--- src/rtl/seg7_pkg.sv ---
// Shared constants and types for the 7-segment capture decoder.
// Segment patterns are {g,f,e,d,c,b,a}, active-high.
package seg7_pkg;

  localparam int NUM_DIGITS = 4;

  localparam logic [6:0] SEG_0     = 7'b0111111;
  localparam logic [6:0] SEG_1     = 7'b0000110;
  localparam logic [6:0] SEG_2     = 7'b1011011;
  localparam logic [6:0] SEG_3     = 7'b1001111;
  localparam logic [6:0] SEG_4     = 7'b1100110;
  localparam logic [6:0] SEG_5     = 7'b1101101;
  localparam logic [6:0] SEG_6     = 7'b1111101;
  localparam logic [6:0] SEG_7     = 7'b0000111;
  localparam logic [6:0] SEG_8     = 7'b1111111;
  localparam logic [6:0] SEG_9     = 7'b1101111;
  localparam logic [6:0] SEG_BLANK = 7'b0000000;

  typedef enum logic [1:0] {
    SEEK   = 2'd0,
    SETTLE = 2'd1,
    LOCKED = 2'd2
  } cap_state_t;

  function automatic logic is_onehot(input logic [NUM_DIGITS-1:0] v);
    return (v != '0) && ((v & (v - 1'b1)) == '0);
  endfunction

endpackage

--- src/rtl/seg7_pattern_decode.sv ---
// Combinational map from a segment pattern to BCD digit plus blank/err flags.
// Blank and unknown patterns both report digit 0; the flags tell them apart.
module seg7_pattern_decode
  import seg7_pkg::*;
(
  input  logic [6:0] pattern,
  output logic [3:0] digit,
  output logic       blank,
  output logic       err
);

  always_comb begin
    digit = 4'd0;
    blank = 1'b0;
    err   = 1'b0;
    case (pattern)
      SEG_0:     digit = 4'd0;
      SEG_1:     digit = 4'd1;
      SEG_2:     digit = 4'd2;
      SEG_3:     digit = 4'd3;
      SEG_4:     digit = 4'd4;
      SEG_5:     digit = 4'd5;
      SEG_6:     digit = 4'd6;
      SEG_7:     digit = 4'd7;
      SEG_8:     digit = 4'd8;
      SEG_9:     digit = 4'd9;
      SEG_BLANK: blank = 1'b1;
      default:   err   = 1'b1;
    endcase
  end

endmodule

--- src/rtl/seg7_capture_decoder.sv ---
// Snoops a multiplexed 4-digit 7-segment display, captures each digit once it
// has been stable for STABLE_CNT samples, and emits a frame when all four lock.
//
// state  | meaning
// SEEK   | waiting for a one-hot digit enable
// SETTLE | counting consecutive identical {seg,an} samples
// LOCKED | digit captured; waiting for the inputs to move on
module seg7_capture_decoder
  import seg7_pkg::*;
#(
  parameter int STABLE_CNT = 4
) (
  input  logic                        clk,
  input  logic                        rst_n,
  input  logic [6:0]                  seg_in,
  input  logic [NUM_DIGITS-1:0]       an_in,
  input  logic                        frame_ready,
  input  logic                        clr_overrun,
  output logic                        frame_valid,
  output logic [4*NUM_DIGITS-1:0]     frame_digits,
  output logic [NUM_DIGITS-1:0]       frame_blank,
  output logic [NUM_DIGITS-1:0]       frame_err,
  output logic                        overrun
);

  logic [6:0]              seg_s1, seg_s2;
  logic [NUM_DIGITS-1:0]   an_s1, an_s2;
  logic [10:0]             samp_cur, samp_prev;
  logic                    an_ok, same;

  cap_state_t              state_q, state_d;
  logic [3:0]              cnt_q, cnt_d;
  logic                    capture;

  logic [3:0]              dec_digit;
  logic                    dec_blank, dec_err;

  logic [4*NUM_DIGITS-1:0] dig_q, dig_d;
  logic [NUM_DIGITS-1:0]   blank_q, blank_d, err_q, err_d;
  logic [NUM_DIGITS-1:0]   seen_q, seen_nxt;
  logic                    complete, overrun_set;

  always_ff @(posedge clk or negedge rst_n) begin
    if (!rst_n) begin
      seg_s1 <= '0;
      seg_s2 <= '0;
      an_s1  <= '0;
      an_s2  <= '0;
    end else begin
      seg_s1 <= seg_in;
      seg_s2 <= seg_s1;
      an_s1  <= an_in;
      an_s2  <= an_s1;
    end
  end

  assign samp_cur = {seg_s2, an_s2};
  assign an_ok    = is_onehot(an_s2);
  assign same     = (samp_cur == samp_prev);

  seg7_pattern_decode u_decode (
    .pattern (seg_s2),
    .digit   (dec_digit),
    .blank   (dec_blank),
    .err     (dec_err)
  );

  always_ff @(posedge clk or negedge rst_n) begin
    if (!rst_n) begin
      state_q   <= SEEK;
      cnt_q     <= '0;
      samp_prev <= '0;
    end else begin
      state_q   <= state_d;
      cnt_q     <= cnt_d;
      samp_prev <= samp_cur;
    end
  end

  always_comb begin
    state_d = state_q;
    cnt_d   = cnt_q;
    capture = 1'b0;
    case (state_q)
      SEEK: begin
        if (an_ok) begin
          state_d = SETTLE;
          cnt_d   = 4'd1;
        end
      end
      SETTLE: begin
        if (!an_ok) begin
          state_d = SEEK;
          cnt_d   = 4'd0;
        end else if (!same) begin
          cnt_d = 4'd1;
        end else if (cnt_q == 4'(STABLE_CNT - 1)) begin
          capture = 1'b1;
          state_d = LOCKED;
          cnt_d   = 4'(STABLE_CNT);
        end else begin
          cnt_d = cnt_q + 4'd1;
        end
      end
      LOCKED: begin
        if (!same) begin
          if (an_ok) begin
            state_d = SETTLE;
            cnt_d   = 4'd1;
          end else begin
            state_d = SEEK;
            cnt_d   = 4'd0;
          end
        end
      end
      default: begin
        state_d = SEEK;
        cnt_d   = 4'd0;
      end
    endcase
  end

  // Next digit store is computed combinationally so a completing capture
  // lands in the frame on the same edge.
  always_comb begin
    dig_d    = dig_q;
    blank_d  = blank_q;
    err_d    = err_q;
    seen_nxt = seen_q;
    if (capture) begin
      for (int i = 0; i < NUM_DIGITS; i++) begin
        if (an_s2[i]) begin
          dig_d[4*i +: 4] = dec_digit;
          blank_d[i]      = dec_blank;
          err_d[i]        = dec_err;
        end
      end
      seen_nxt = seen_q | an_s2;
    end
  end

  assign complete    = capture && (seen_nxt == '1);
  assign overrun_set = complete && frame_valid && !frame_ready;

  always_ff @(posedge clk or negedge rst_n) begin
    if (!rst_n) begin
      dig_q        <= '0;
      blank_q      <= '0;
      err_q        <= '0;
      seen_q       <= '0;
      frame_valid  <= 1'b0;
      frame_digits <= '0;
      frame_blank  <= '0;
      frame_err    <= '0;
      overrun      <= 1'b0;
    end else begin
      dig_q   <= dig_d;
      blank_q <= blank_d;
      err_q   <= err_d;
      if (complete) begin
        seen_q <= '0;
        if (!frame_valid || frame_ready) begin
          frame_valid  <= 1'b1;
          frame_digits <= dig_d;
          frame_blank  <= blank_d;
          frame_err    <= err_d;
        end
      end else begin
        seen_q <= seen_nxt;
        if (frame_valid && frame_ready) frame_valid <= 1'b0;
      end
      if (overrun_set)      overrun <= 1'b1;
      else if (clr_overrun) overrun <= 1'b0;
    end
  end

endmodule

--- config.mk ---
export PLATFORM = ihp-sg13g2
export DESIGN_NAME = seg7_capture_decoder
export DESIGN_NICKNAME = d
export VERILOG_FILES = /design/src/rtl/seg7_pkg.sv /design/src/rtl/seg7_pattern_decode.sv /design/src/rtl/seg7_capture_decoder.sv
export SDC_FILE = /design/constraint.sdc
export NUM_CORES = 1
export LEC_CHECK = 0
export ABC_AREA = 1
export BUFFER_PORTS_ARGS = -buffer_cell sg13g2_buf_2
export CAP_MARGIN = 5
export CORE_AREA = 20 20 133 136
export DETAILED_ROUTE_END_ITERATION = 16
export DIE_AREA = 0 0 153 156
export PLACE_DENSITY = 0.86
export SETUP_SLACK_MARGIN = 0.1
export SKIP_CTS_REPAIR_TIMING = 1
export SKIP_LAST_GASP = 1
export SYNTH_ARGS = -nofsm -noshare
export SYNTH_HDL_FRONTEND = slang
export SYNTH_SLANG_ARGS = --single-unit
--- constraint.sdc ---
create_clock -name clk -period 4.3 [get_ports clk]
set_input_delay 0.645 -clock clk [delete_from_list [all_inputs] [get_ports clk]]
set_output_delay 0.645 -clock clk [all_outputs]
set_load 0.1 [all_outputs]
==> out/results.txt, run 1 <==
DIE AREA - 23,870 um2
CTS tree - done
Most common cell after layout, fill and taps aside - dfrbpq_1
Commonest cells after routing, fill and taps aside - dfrbpq_1 (93), nand2_1 (80), buf_2 (40)
Post-detailed-route count of antenna-violating nets - 0
Max transition margin - 86.92%
Post-layout instance count excluding filler cells - 435
Number of synthesized register bits - 93
Power consumption - 1.755 mW
Power per cell area - 228.6 nW/um2
Detail-routed net length per standard cell - 23.72 um
Number of antenna violations at the first check in global routing - 0
Summed negative setup slack over all endpoints - 0 ns
IR Drop Worst-Case VDD - 2.876 mV
Leakage power - 338.2 nW
Die X-Extent - 153 um
Signed area change from the synthesized netlist to the final layout - 12.41%
RSZ-0062 raised after global routing - false
Worst hold slack after final layout - 0.1931 ns
Final period util - 48.98%
Number of top-level design ports - 41
CTS Buffer Depth - 2
Setup WS pre-CTS - 2.200 ns
Synth warn - 1
Post-synthesis instance area - 6828 um2
Buffers on Ports - 40
Clock network latency to the later pin of the worst-skew pair - 0.33 ns
Worst hold path class - register to register
HPWL Detailed - 7.916 mm
Number of hold violations in the final report - 0
Outcome - complete, but fails checks
Total global routing track utilization - 6.193%
Final Slew Violations - 0
DRT Pass-1 Iters - 4
Grt ovf - 0
Antenna diodes - 0
Die height - 156 um
# nets final - 449
Clock sink count - 93
Fraction of the yosys area taken by sequential cells - 66.73%
Placeable Area - 12,370 um2
Mapped Nets - 370
Detailed-route via count - 2,625
Worst setup SP type - register
Violated checks - max-fanout violations
Final core area utilization - 62.07%
Number of rows in the core area - 29
Worst EP required - 4.51 ns
Worst clock skew - 0.004278 ns
Clock tree root driver cell - buf_4
Max Cap Viol - 0
H-Tree Level Count - 4
Detailed Route WL - 10.32 mm
Via count of the first global-routing pass - 2,716
Max-fanout violation count - 1
Pin count of the biggest net entering global routing - 17
Type of the worst setup path - register to register
Post-Synthesis Cells - 355
Critical path arrival - 2.32 ns
Number of vias per cell - 6.034
Final min period - 2.106 ns
Syn avg cell area - 19.23 um2
Global-route wire length before repair - 17.06 mm
Peak fanout along the critical path - 8
Clk pin slew, worst setup/hold paths - 0.04 ns
Detailed-route DRC error count - 0
Highest achievable clock rate - 474.8 MHz
Instance area after placement - 7267 um2
Post-placement cell count - 415
Number of buffers created by CTS - 17
FILL cells - 614
Effective utilization at floorplan - 55.22%
Unique cell type count in the Yosys netlist - 28
Worst R2R Setup Slack - 2.19 ns
Slew of the pin with the lowest slew margin - 0.3280 ns
Share of layout cells above drive strength 1 - 14.71%
Global placement routability congestion - 0.4990
Number of endpoints failing setup at the final stage - 0
Number of DRC violations after detailed-routing iteration 0 - 113
Final non-filler cell area - 7675 um2
Final critical-path setup slack - 2.194 ns
Endpoint class of the critical path - register
Inserted tap cell count - 0
-- worst paths after layout --
kind / cells after the start / to / start
min in group asynchronous: 1 / blank_q[2] / rst_n
max reg2reg: 13 / frame_blank[2] / seg_s2[4]
min: 0 / seg_s2[2] / seg_s1[2]
min reg2reg: 0 / seg_s2[2] / seg_s1[2]
max in group asynchronous: 5 / dig_q[11] / rst_n
max: 13 / frame_blank[2] / seg_s2[4]
-- registers in the layout (all words and copies together) (netlist names), 7 cells and up --
signal        flops
seg_s2            7
frame_digits     16
seg_s1            7
samp_prev        11
dig_q            16
-- logic make-up (layout without fill, tap and decap cells) --
logic type      after synthesis  after routing  synth area share [%]
buf+inv                      36            116                 4.225
compound gates               38             38                 5.127
flops                        93             93                 66.73
xor+xnor                     13             13                 2.764
simple gates                175            175                 21.15
-- final cells by class --
| class | count | area [um2] | area share [%] |
|---|---|---|---|
| Timing Repair Buffer | 72 | 595.1 | 7.754 |
| Clock buffer | 17 | 391.9 | 5.106 |
| Inverter | 24 | 132.5 | 1.726 |
| Multi-Input combinational cell | 226 | 1983 | 25.84 |
| Sequential cell | 93 | 4556 | 59.36 |
| Clock inverter | 3 | 16.33 | 0.2128 |
-- where the power goes --
group | switching [mW] | internal (mW)
combinational | 0.0441 | 0.0249
sequential | 0.0125 | 1.19
clock | 0.198 | 0.282
-- routing by layer --
| metal | vias to the layer above | wire length, um | GRT usage, % |
|---|---|---|---|
| Metal1 | 1389 | - | - |
| Metal2 | 1165 | 5720 | 16.61 |
| Metal3 | 69 | 4236 | 9.158 |
| Metal4 | 2 | 358 | 0 |
| Metal5 | - | 4 | 0 |
-- synth_stat cells, drive strengths merged --
library cell | n | share of area, %
nand3 | 39 | 5.2
nor3 | 8 | 1.2
dfrbpq | 93 | 67
inv | 24 | 1.9
buf | 12 | 2.3
nor2 | 21 | 2.3
nand4 | 2 | 0.32
xor2 | 1 | 0.21
a22oi | 3 | 0.48
nand3b | 1 | 0.19
o21ai | 22 | 2.9
xnor2 | 12 | 2.6
nor4 | 1 | 0.16
nand2 | 82 | 8.8
nor2b | 10 | 1.4
and2 | 4 | 0.53
and3 | 1 | 0.19
and4 | 1 | 0.21
nand2b | 5 | 0.66
a21oi | 13 | 1.7
-- worst max-delay path, stage by stage (launching register included) --
cell	delay, ns
dfrbpq_1	0.27
xnor2_1	0.13
nand2_1	0.08
nand2b_1	0.12
nor3_2	0.18
nand3_1	0.21
nand2_1	0.10
nand2_1	0.07
nor2b_2	0.06
nand3_1	0.29
buf_1	0.20
buf_1	0.16
nand2_1	0.06
nand2_1	0.06
(Power assumes the default switching activity.)
==> run 2: changes to the inputs <==
Settings changed: CORE_AREA 20 20 133 136 to 20 20 137 140, DIE_AREA 0 0 153 156 to 0 0 157 160, PLACE_DENSITY 0.86 to 0.85.
Clock period 4.3 ns to 1.85 ns, I/O delays scaled along.
==> run 2 against run 1 <==
Compared with the run above: the run still ends with max-fanout violations unresolved; power increased by 130%; cell area increased by 4.0%; setup slack got worse by 2.1 ns; non-clock buffer count increased by 23; routed wire length increased by 9.7%; register-to-register slack got worse by 2.1 ns; clock power increased by 130%; combinational power increased by 150%; sequential share of layout area decreased by 2.0 points; flip-flop and latch count unchanged; largest cell class unchanged; largest power group unchanged.
==> out/results.txt, run 2 (synthesis gave the netlist of run 1 again) <==
Outcome - complete, but fails checks (unchanged)
Violated checks - max-fanout violations (unchanged)
Highest achievable clock rate - 569.8 MHz (was 474.8 MHz)
Total global routing track utilization - 5.951% (was 6.193%)
Detailed-route DRC error count - 0 (unchanged)
Inserted tap cell count - 0 (unchanged)
Max transition margin - 86.85% (was 86.92%)
Detailed-route via count - 2,861 (was 2,625)
Placeable Area - 13,670 um2 (was 12,370 um2)
Die X-Extent - 157 um (was 153 um)
Hold Crit Endpoint - seg_s1[5] (was seg_s2[2])
Switch share - 14.60% (was 14.53%)
Grt ovf - 0 (unchanged)
Clk pin slew, worst setup/hold paths - 0.03 ns (was 0.04 ns)
Detailed Route WL - 11.32 mm (was 10.32 mm)
# nets final - 472 (was 449)
Critical path arrival - 1.97 ns (was 2.32 ns)
Worst reg2reg startpoint - an_s2[2] (was seg_s2[4])
Final Slew Violations - 0 (unchanged)
Signed area change from the synthesized netlist to the final layout - 16.90% (was 12.41%)
Post-detailed-route count of antenna-violating nets - 0 (unchanged)
Gate power share - 4.2% (was 3.9%)
Number of vias per cell - 6.247 (was 6.034)
Peak fanout along the critical path - 6 (was 8)
Metal3 WL - 4.618 mm (was 4.236 mm)
Clock network latency to the later pin of the worst-skew pair - 0.33 ns (about the same)
Number of top-level design ports - 41 (unchanged)
Worst R2R Setup Slack - 0.1 ns (was 2.19 ns)
Critical register-to-register path endpoint - frame_err[2] (was frame_blank[2])
Number of DRC violations after detailed-routing iteration 0 - 165 (was 113)
DIE AREA - 25,120 um2 (was 23,870 um2)
Combined area of the multi-input logic cells - 1994 um2 (was 1983 um2)
Pin count of the biggest net entering global routing - 17 (unchanged)
H-Tree Level Count - 4 (unchanged)
DRT Pass-1 Iters - 4 (unchanged)
Number of hold violations in the final report - 0 (unchanged)
Max-fanout violation count - 1 (unchanged)
Final min period - 1.755 ns (was 2.106 ns)
CTS tree - done (unchanged)
Number of rows in the core area - 31 (was 29)
Reg area - 4576 um2 (was 4556 um2)
Clock tree root driver cell - buf_4 (unchanged)
Endpoint class of the critical path - register (unchanged)
Power consumption - 4.096 mW (was 1.755 mW)
Die height - 160 um (was 156 um)
Worst setup SP type - register (unchanged)
Power per cell area - 513.2 nW/um2 (was 228.6 nW/um2)
Slew of the pin with the lowest slew margin - 0.3297 ns (was 0.3280 ns)
Global placement routability congestion - 0.4870 (was 0.4990)
IR Drop Worst-Case VDD - 5.149 mV (was 2.876 mV)
Final period util - 94.86% (was 48.98%)
Max Cap Viol - 0 (unchanged)
Commonest cells after routing, fill and taps aside - dfrbpq_1 (82), nand2_1 (78), buf_2 (45) (was dfrbpq_1 (93), nand2_1 (80), buf_2 (40))
Leakage power - 411.2 nW (was 338.2 nW)
RSZ-0062 raised after global routing - false (unchanged)
Metal2 Wirelength - 6.173 mm (was 5.720 mm)
Most common cell after layout, fill and taps aside - dfrbpq_1 (unchanged)
Global-route wire length before repair - 17.00 mm (was 17.06 mm)
Worst hold path class - primary input to register (was register to register)
Effective utilization at floorplan - 49.95% (was 55.22%)
Antenna diodes - 0 (unchanged)
Detail-routed net length per standard cell - 24.72 um (was 23.72 um)
Number of antenna violations at the first check in global routing - 0 (unchanged)
Startpoint of the most critical hold path - seg_in[5] (was seg_s1[2])
Via count of the first global-routing pass - 2,746 (was 2,716)
Switch Pwr - 0.5980 mW (was 0.2550 mW)
Worst clock skew - 0.004419 ns (was 0.004278 ns)
Number of buffers created by CTS - 17 (unchanged)
Routed Metal4 length - 516 um (was 358 um)
Summed negative setup slack over all endpoints - 0 ns (unchanged)
Power share of the sequential group - 68.4% (was 68.7%)
Hold depth - 1 (was 0)
CTS Buffer Depth - 2 (unchanged)
Clock sink count - 93 (unchanged)
P_int - 3.498 mW (was 1.499 mW)
HPWL Detailed - 7.909 mm (was 7.916 mm)
Clock network fraction of design power - 27.4% (about the same)
Type of the worst setup path - register to register (unchanged)
Buffers on Ports - 40 (unchanged)
FILL cells - 671 (was 614)
Number of endpoints failing setup at the final stage - 0 (unchanged)
Share of layout cells above drive strength 1 - 19.65% (was 14.71%)
Register-to-Register Path Depth - 15 (was 13)
Leading registers by flop count - dig_q: 16 flops, frame_digits: 16 flops, samp_prev: 11 flops (unchanged)
Worst EP required - 2.06 ns (was 4.51 ns)
==> run 2: changes by cell type in the layout (fill, tap and decap cells not counted), moves of 2 or more <==
cell and delta:
dlygate4sd3_1 +3, buf_2 +5, dfrbpq_2 +11, dfrbpq_1 -11, buf_8 +3, buf_1 +9
nand2_1 -2, nand2_2 +2, buf_4 +3
==> run 2: worst max path at each step <==
stage	startpoint	end	slack (ns)	depth (start not counted)
6_report	an_s2[2]	frame_err[2]	0.1	15
3_5_place_dp	seg_s2[5]	frame_digits[1]	-0.0004	13
3_3_place_gp	seg_s2[4]	frame_digits[5]	0.14	12
5_1_grt	an_s2[0]	frame_blank[0]	0.02	14
4_1_cts	seg_s2[4]	frame_digits[1]	-0.02	12
2_1_floorplan	seg_s2[5]	frame_blank[1]	0.38	15
==> run 2: layout make-up <==
type	count	area share [%]
inverter	24	1.682
clock inverter	3	0.2046
clock buffer	17	4.910
multi-input combinational	226	24.98
timing repair buffer	95	10.89
sequential	93	57.33
==> run 2: power groups by stage <==
stage | sequential, mW | clock [mW] | combinational [mW]
after global routing | 2.81 | 1.21 | 0.191
final | 2.80 | 1.12 | 0.171
after floorplan | 2.82 | 0 | 0.0953
after global placement | 2.82 | 0 | 0.153
after detailed placement | 2.83 | 0 | 0.160
after CTS | 2.80 | 1.15 | 0.161
==> run 2: layer usage <==
metal   track usage [%]  share of wire [%]  vias up
Metal1                -                  -     1437
Metal2            15.30                 55     1323
Metal3            9.128                 41       99
Metal4                0                4.6        2
Metal5                0               0.13        -
==> run 2: through the flow <==
stage | utilization, % | hold WS (ns) | instance area (um2) | setup WS, ns | instances
after CTS | 56.33 | 0.01719 | 7699 | -0.02182 | 438
after global placement | 53.34 | 0.1839 | 7290 | 0.1448 | 418
after floorplan | - | 0.1836 | 6828 | 0.3837 | 355
after detailed placement | 53.34 | 0.1842 | 7290 | -0.0003937 | 418
final | 58.40 | 0.03289 | 7982 | 0.09514 | 458
after global routing | 58.40 | 0.0008195 | 7982 | 0.01606 | 458
==> run 2: worst max-delay path, cell delays in order, from the launching register on <==
cell and delay [ns]:
dfrbpq_2 0.21, xnor2_1 0.10, nand2_1 0.07, nor2_1 0.08, nand2_2 0.08, nor3_2 0.19, nand3_1 0.20, nand2_2 0.10
nand2_2 0.07, nor2b_2 0.07, nand3_1 0.10, buf_4 0.12, buf_1 0.08, buf_2 0.10, nand2_1 0.04, nand2_1 0.05
==> run 3: changes to the inputs <==
Settings changed: CORE_AREA 20 20 137 140 to 20 20 109 178, CTS_CLUSTER_SIZE set to 8, DIE_AREA 0 0 157 160 to 0 0 129 198, PLACE_DENSITY 0.85 to 0.84.
Clock period 1.85 ns to 1.49 ns, I/O delays scaled along.
==> run 3 against run 2 <==
Compared with the run above: largest cell class unchanged; flip-flop and latch count unchanged; the flow finishes with violations (max-fanout violations, negative setup slack); critical endpoint is now frame_blank[2]; utilization up 9.3 points; power up 53%; setup slack worse by 0.41 ns.
==> out/results.txt, run 3 (synthesis gave the netlist of run 1 again) <==
Outcome - complete, but fails checks (unchanged)
Violated checks - max-fanout violations, negative setup slack (was max-fanout violations)
DIE AREA - 25,540 um2 (was 25,120 um2)
Final critical-path setup slack - -0.3169 ns (was 0.09514 ns)
Summed negative setup slack over all endpoints - -8.739 ns (was 0 ns)
Effective utilization at floorplan - 49.61% (was 49.95%)
Post-detailed-route count of antenna-violating nets - 0 (unchanged)
Most common cell after layout, fill and taps aside - dfrbpq_1 (unchanged)
Critical path arrival - 1.99 ns (was 1.97 ns)
Number of hold violations in the final report - 0 (unchanged)
Worst reg2reg startpoint - an_s2[1] (was an_s2[2])
Max transition margin - 89.16% (was 86.85%)
Number of rows in the core area - 41 (was 31)
CTS Buffer Depth - 2 (unchanged)
Buffers on Ports - 40 (unchanged)
Number of endpoints failing setup at the final stage - 50 (was 0)
Global-route wire length before repair - 18.54 mm (was 17.00 mm)
# nets final - 527 (was 472)
Detailed-route via count - 3,313 (was 2,861)
Peak fanout along the critical path - 8 (was 6)
Metal2 Wirelength - 8.675 mm (was 6.173 mm)
Clk pin slew, worst setup/hold paths - 0.03 ns (about the same)
Final period util - 121.3% (was 94.86%)
Clock network latency to the later pin of the worst-skew pair - 0.31 ns (was 0.33 ns)
Detailed-route DRC error count - 0 (unchanged)
Global placement routability congestion - 0.5080 (was 0.4870)
DRT Pass-1 Iters - 4 (unchanged)
Type of the worst setup path - register to register (unchanged)
Number of buffers created by CTS - 17 (unchanged)
Worst setup SP type - register (unchanged)
Endpoint class of the critical path - register (unchanged)
Worst EP required - 1.67 ns (was 2.06 ns)
RSZ-0062 raised after global routing - true (was false)
Routed Metal4 length - 1.155 mm (was 516 um)
Startpoint of the most critical setup path - an_s2[1] (was an_s2[2])
Leading registers by flop count - dig_q: 16 flops, frame_digits: 16 flops, samp_prev: 11 flops (unchanged)
Slew of the pin with the lowest slew margin - 0.2718 ns (was 0.3297 ns)
Antenna diodes - 0 (unchanged)
Grt ovf - 0 (unchanged)
HPWL Detailed - 8.874 mm (was 7.909 mm)
Via count of the first global-routing pass - 2,791 (was 2,746)
Worst hold path class - primary input to register (unchanged)
Detailed Route WL - 14.73 mm (was 11.32 mm)
Startpoint of the most critical hold path - an_in[2] (was seg_in[5])
Pin count of the biggest net entering global routing - 17 (unchanged)
Signed area change from the synthesized netlist to the final layout - 36.35% (was 16.90%)
Die X-Extent - 129 um (was 157 um)
Number of top-level design ports - 41 (unchanged)
Max Cap Viol - 0 (unchanged)
Share of layout cells above drive strength 1 - 30.34% (was 19.65%)
IR Drop Worst-Case VDD - 16.06 mV (was 5.149 mV)
Worst hold slack after final layout - 0.01813 ns (was 0.03289 ns)
Number of vias per cell - 6.323 (was 6.247)
Worst clock skew - 0.02474 ns (was 0.004419 ns)
Highest achievable clock rate - 553.4 MHz (was 569.8 MHz)
Clock tree root driver cell - buf_8 (was buf_4)
Commonest cells after routing, fill and taps aside - dfrbpq_1 (85), buf_1 (81), nand2_1 (60) (was dfrbpq_1 (82), nand2_1 (78), buf_2 (45))
Power per cell area - 673.3 nW/um2 (was 513.2 nW/um2)
Number of antenna violations at the first check in global routing - 0 (unchanged)
H-Tree Level Count - 4 (unchanged)
CTS tree - done (unchanged)
Total global routing track utilization - 6.710% (was 5.951%)
Inserted tap cell count - 0 (unchanged)
Leakage power - 367.4 nW (was 411.2 nW)
Max-fanout violation count - 1 (unchanged)
Die height - 198 um (was 160 um)
Final Slew Violations - 0 (unchanged)
Detail-routed net length per standard cell - 28.11 um (was 24.72 um)
Placeable Area - 13,760 um2 (was 13,670 um2)
Metal3 WL - 4.901 mm (was 4.618 mm)
Clock sink count - 93 (unchanged)
Number of DRC violations after detailed-routing iteration 0 - 277 (was 165)
Final min period - 1.807 ns (was 1.755 ns)
[run 3: area by class of cell]
| cell class | instances | area [um2] |
|---|---|---|
| inverter | 24 | 165.1 |
| multi-input combinational | 226 | 2168 |
| clock buffer | 28 | 829.2 |
| clock inverter | 3 | 16.33 |
| sequential | 93 | 4570 |
| fill | 578 | 4453 |
| timing repair buffer | 150 | 1560 |
[run 3: metal layers]
| layer | vias up | GRT usage (%) | part of all wire (%) |
|---|---|---|---|
| Metal1 | 1562 | - | - |
| Metal2 | 1560 | 19.91 | 59 |
| Metal3 | 191 | 8.138 | 33 |
| Metal4 | 0 | 0 | 7.8 |
| Metal5 | - | 0 | 0 |
[run 3: report_power, final]
group	internal (mW)	total [mW]	switching [mW]
Combinational	0.130	0.328	0.198
Clock	1.70	2.46	0.762
Sequential	3.45	3.48	0.0303
[run 3: path summary, 6_finish.rpt]
path | endpoint | slack (ns) | cells past startpoint
min | an_s1[2] | 0.02 | 1
min in group asynchronous | frame_digits[0] | 0.24 | 2
max reg2reg | frame_blank[2] | -0.32 | 14
max | frame_blank[2] | -0.32 | 14
min reg2reg | an_s2[3] | 0.19 | 0
max in group asynchronous | seg_s1[4] | 0.82 | 3
[run 3: worst max-delay path: stages (launching register included)]
cell and delay, ns:
dfrbpq_2 0.20, xnor2_1 0.10, nand2_1 0.10, nor2_2 0.08, nand2_2 0.08, nor3_2 0.19
nand3_1 0.21, nand2_2 0.11, nand2_2 0.07, nor2b_2 0.07, nand3_1 0.15, buf_4 0.14
buf_8 0.09, nand2_2 0.04, nand2_1 0.06
[run 3: stage by stage]
stage	utilization [%]	instances	power (mW)	setup slack (ns)	instance area (um2)
floorplan	-	355	3.624	0.03664	6884
global placement	56.04	459	3.731	-0.1420	7713
detailed placement	56.04	459	3.749	-0.1945	7713
CTS	62.19	490	6.191	-0.2177	8559
global route	67.65	524	6.415	-0.4909	9310
finish	67.65	524	6.268	-0.3169	9310
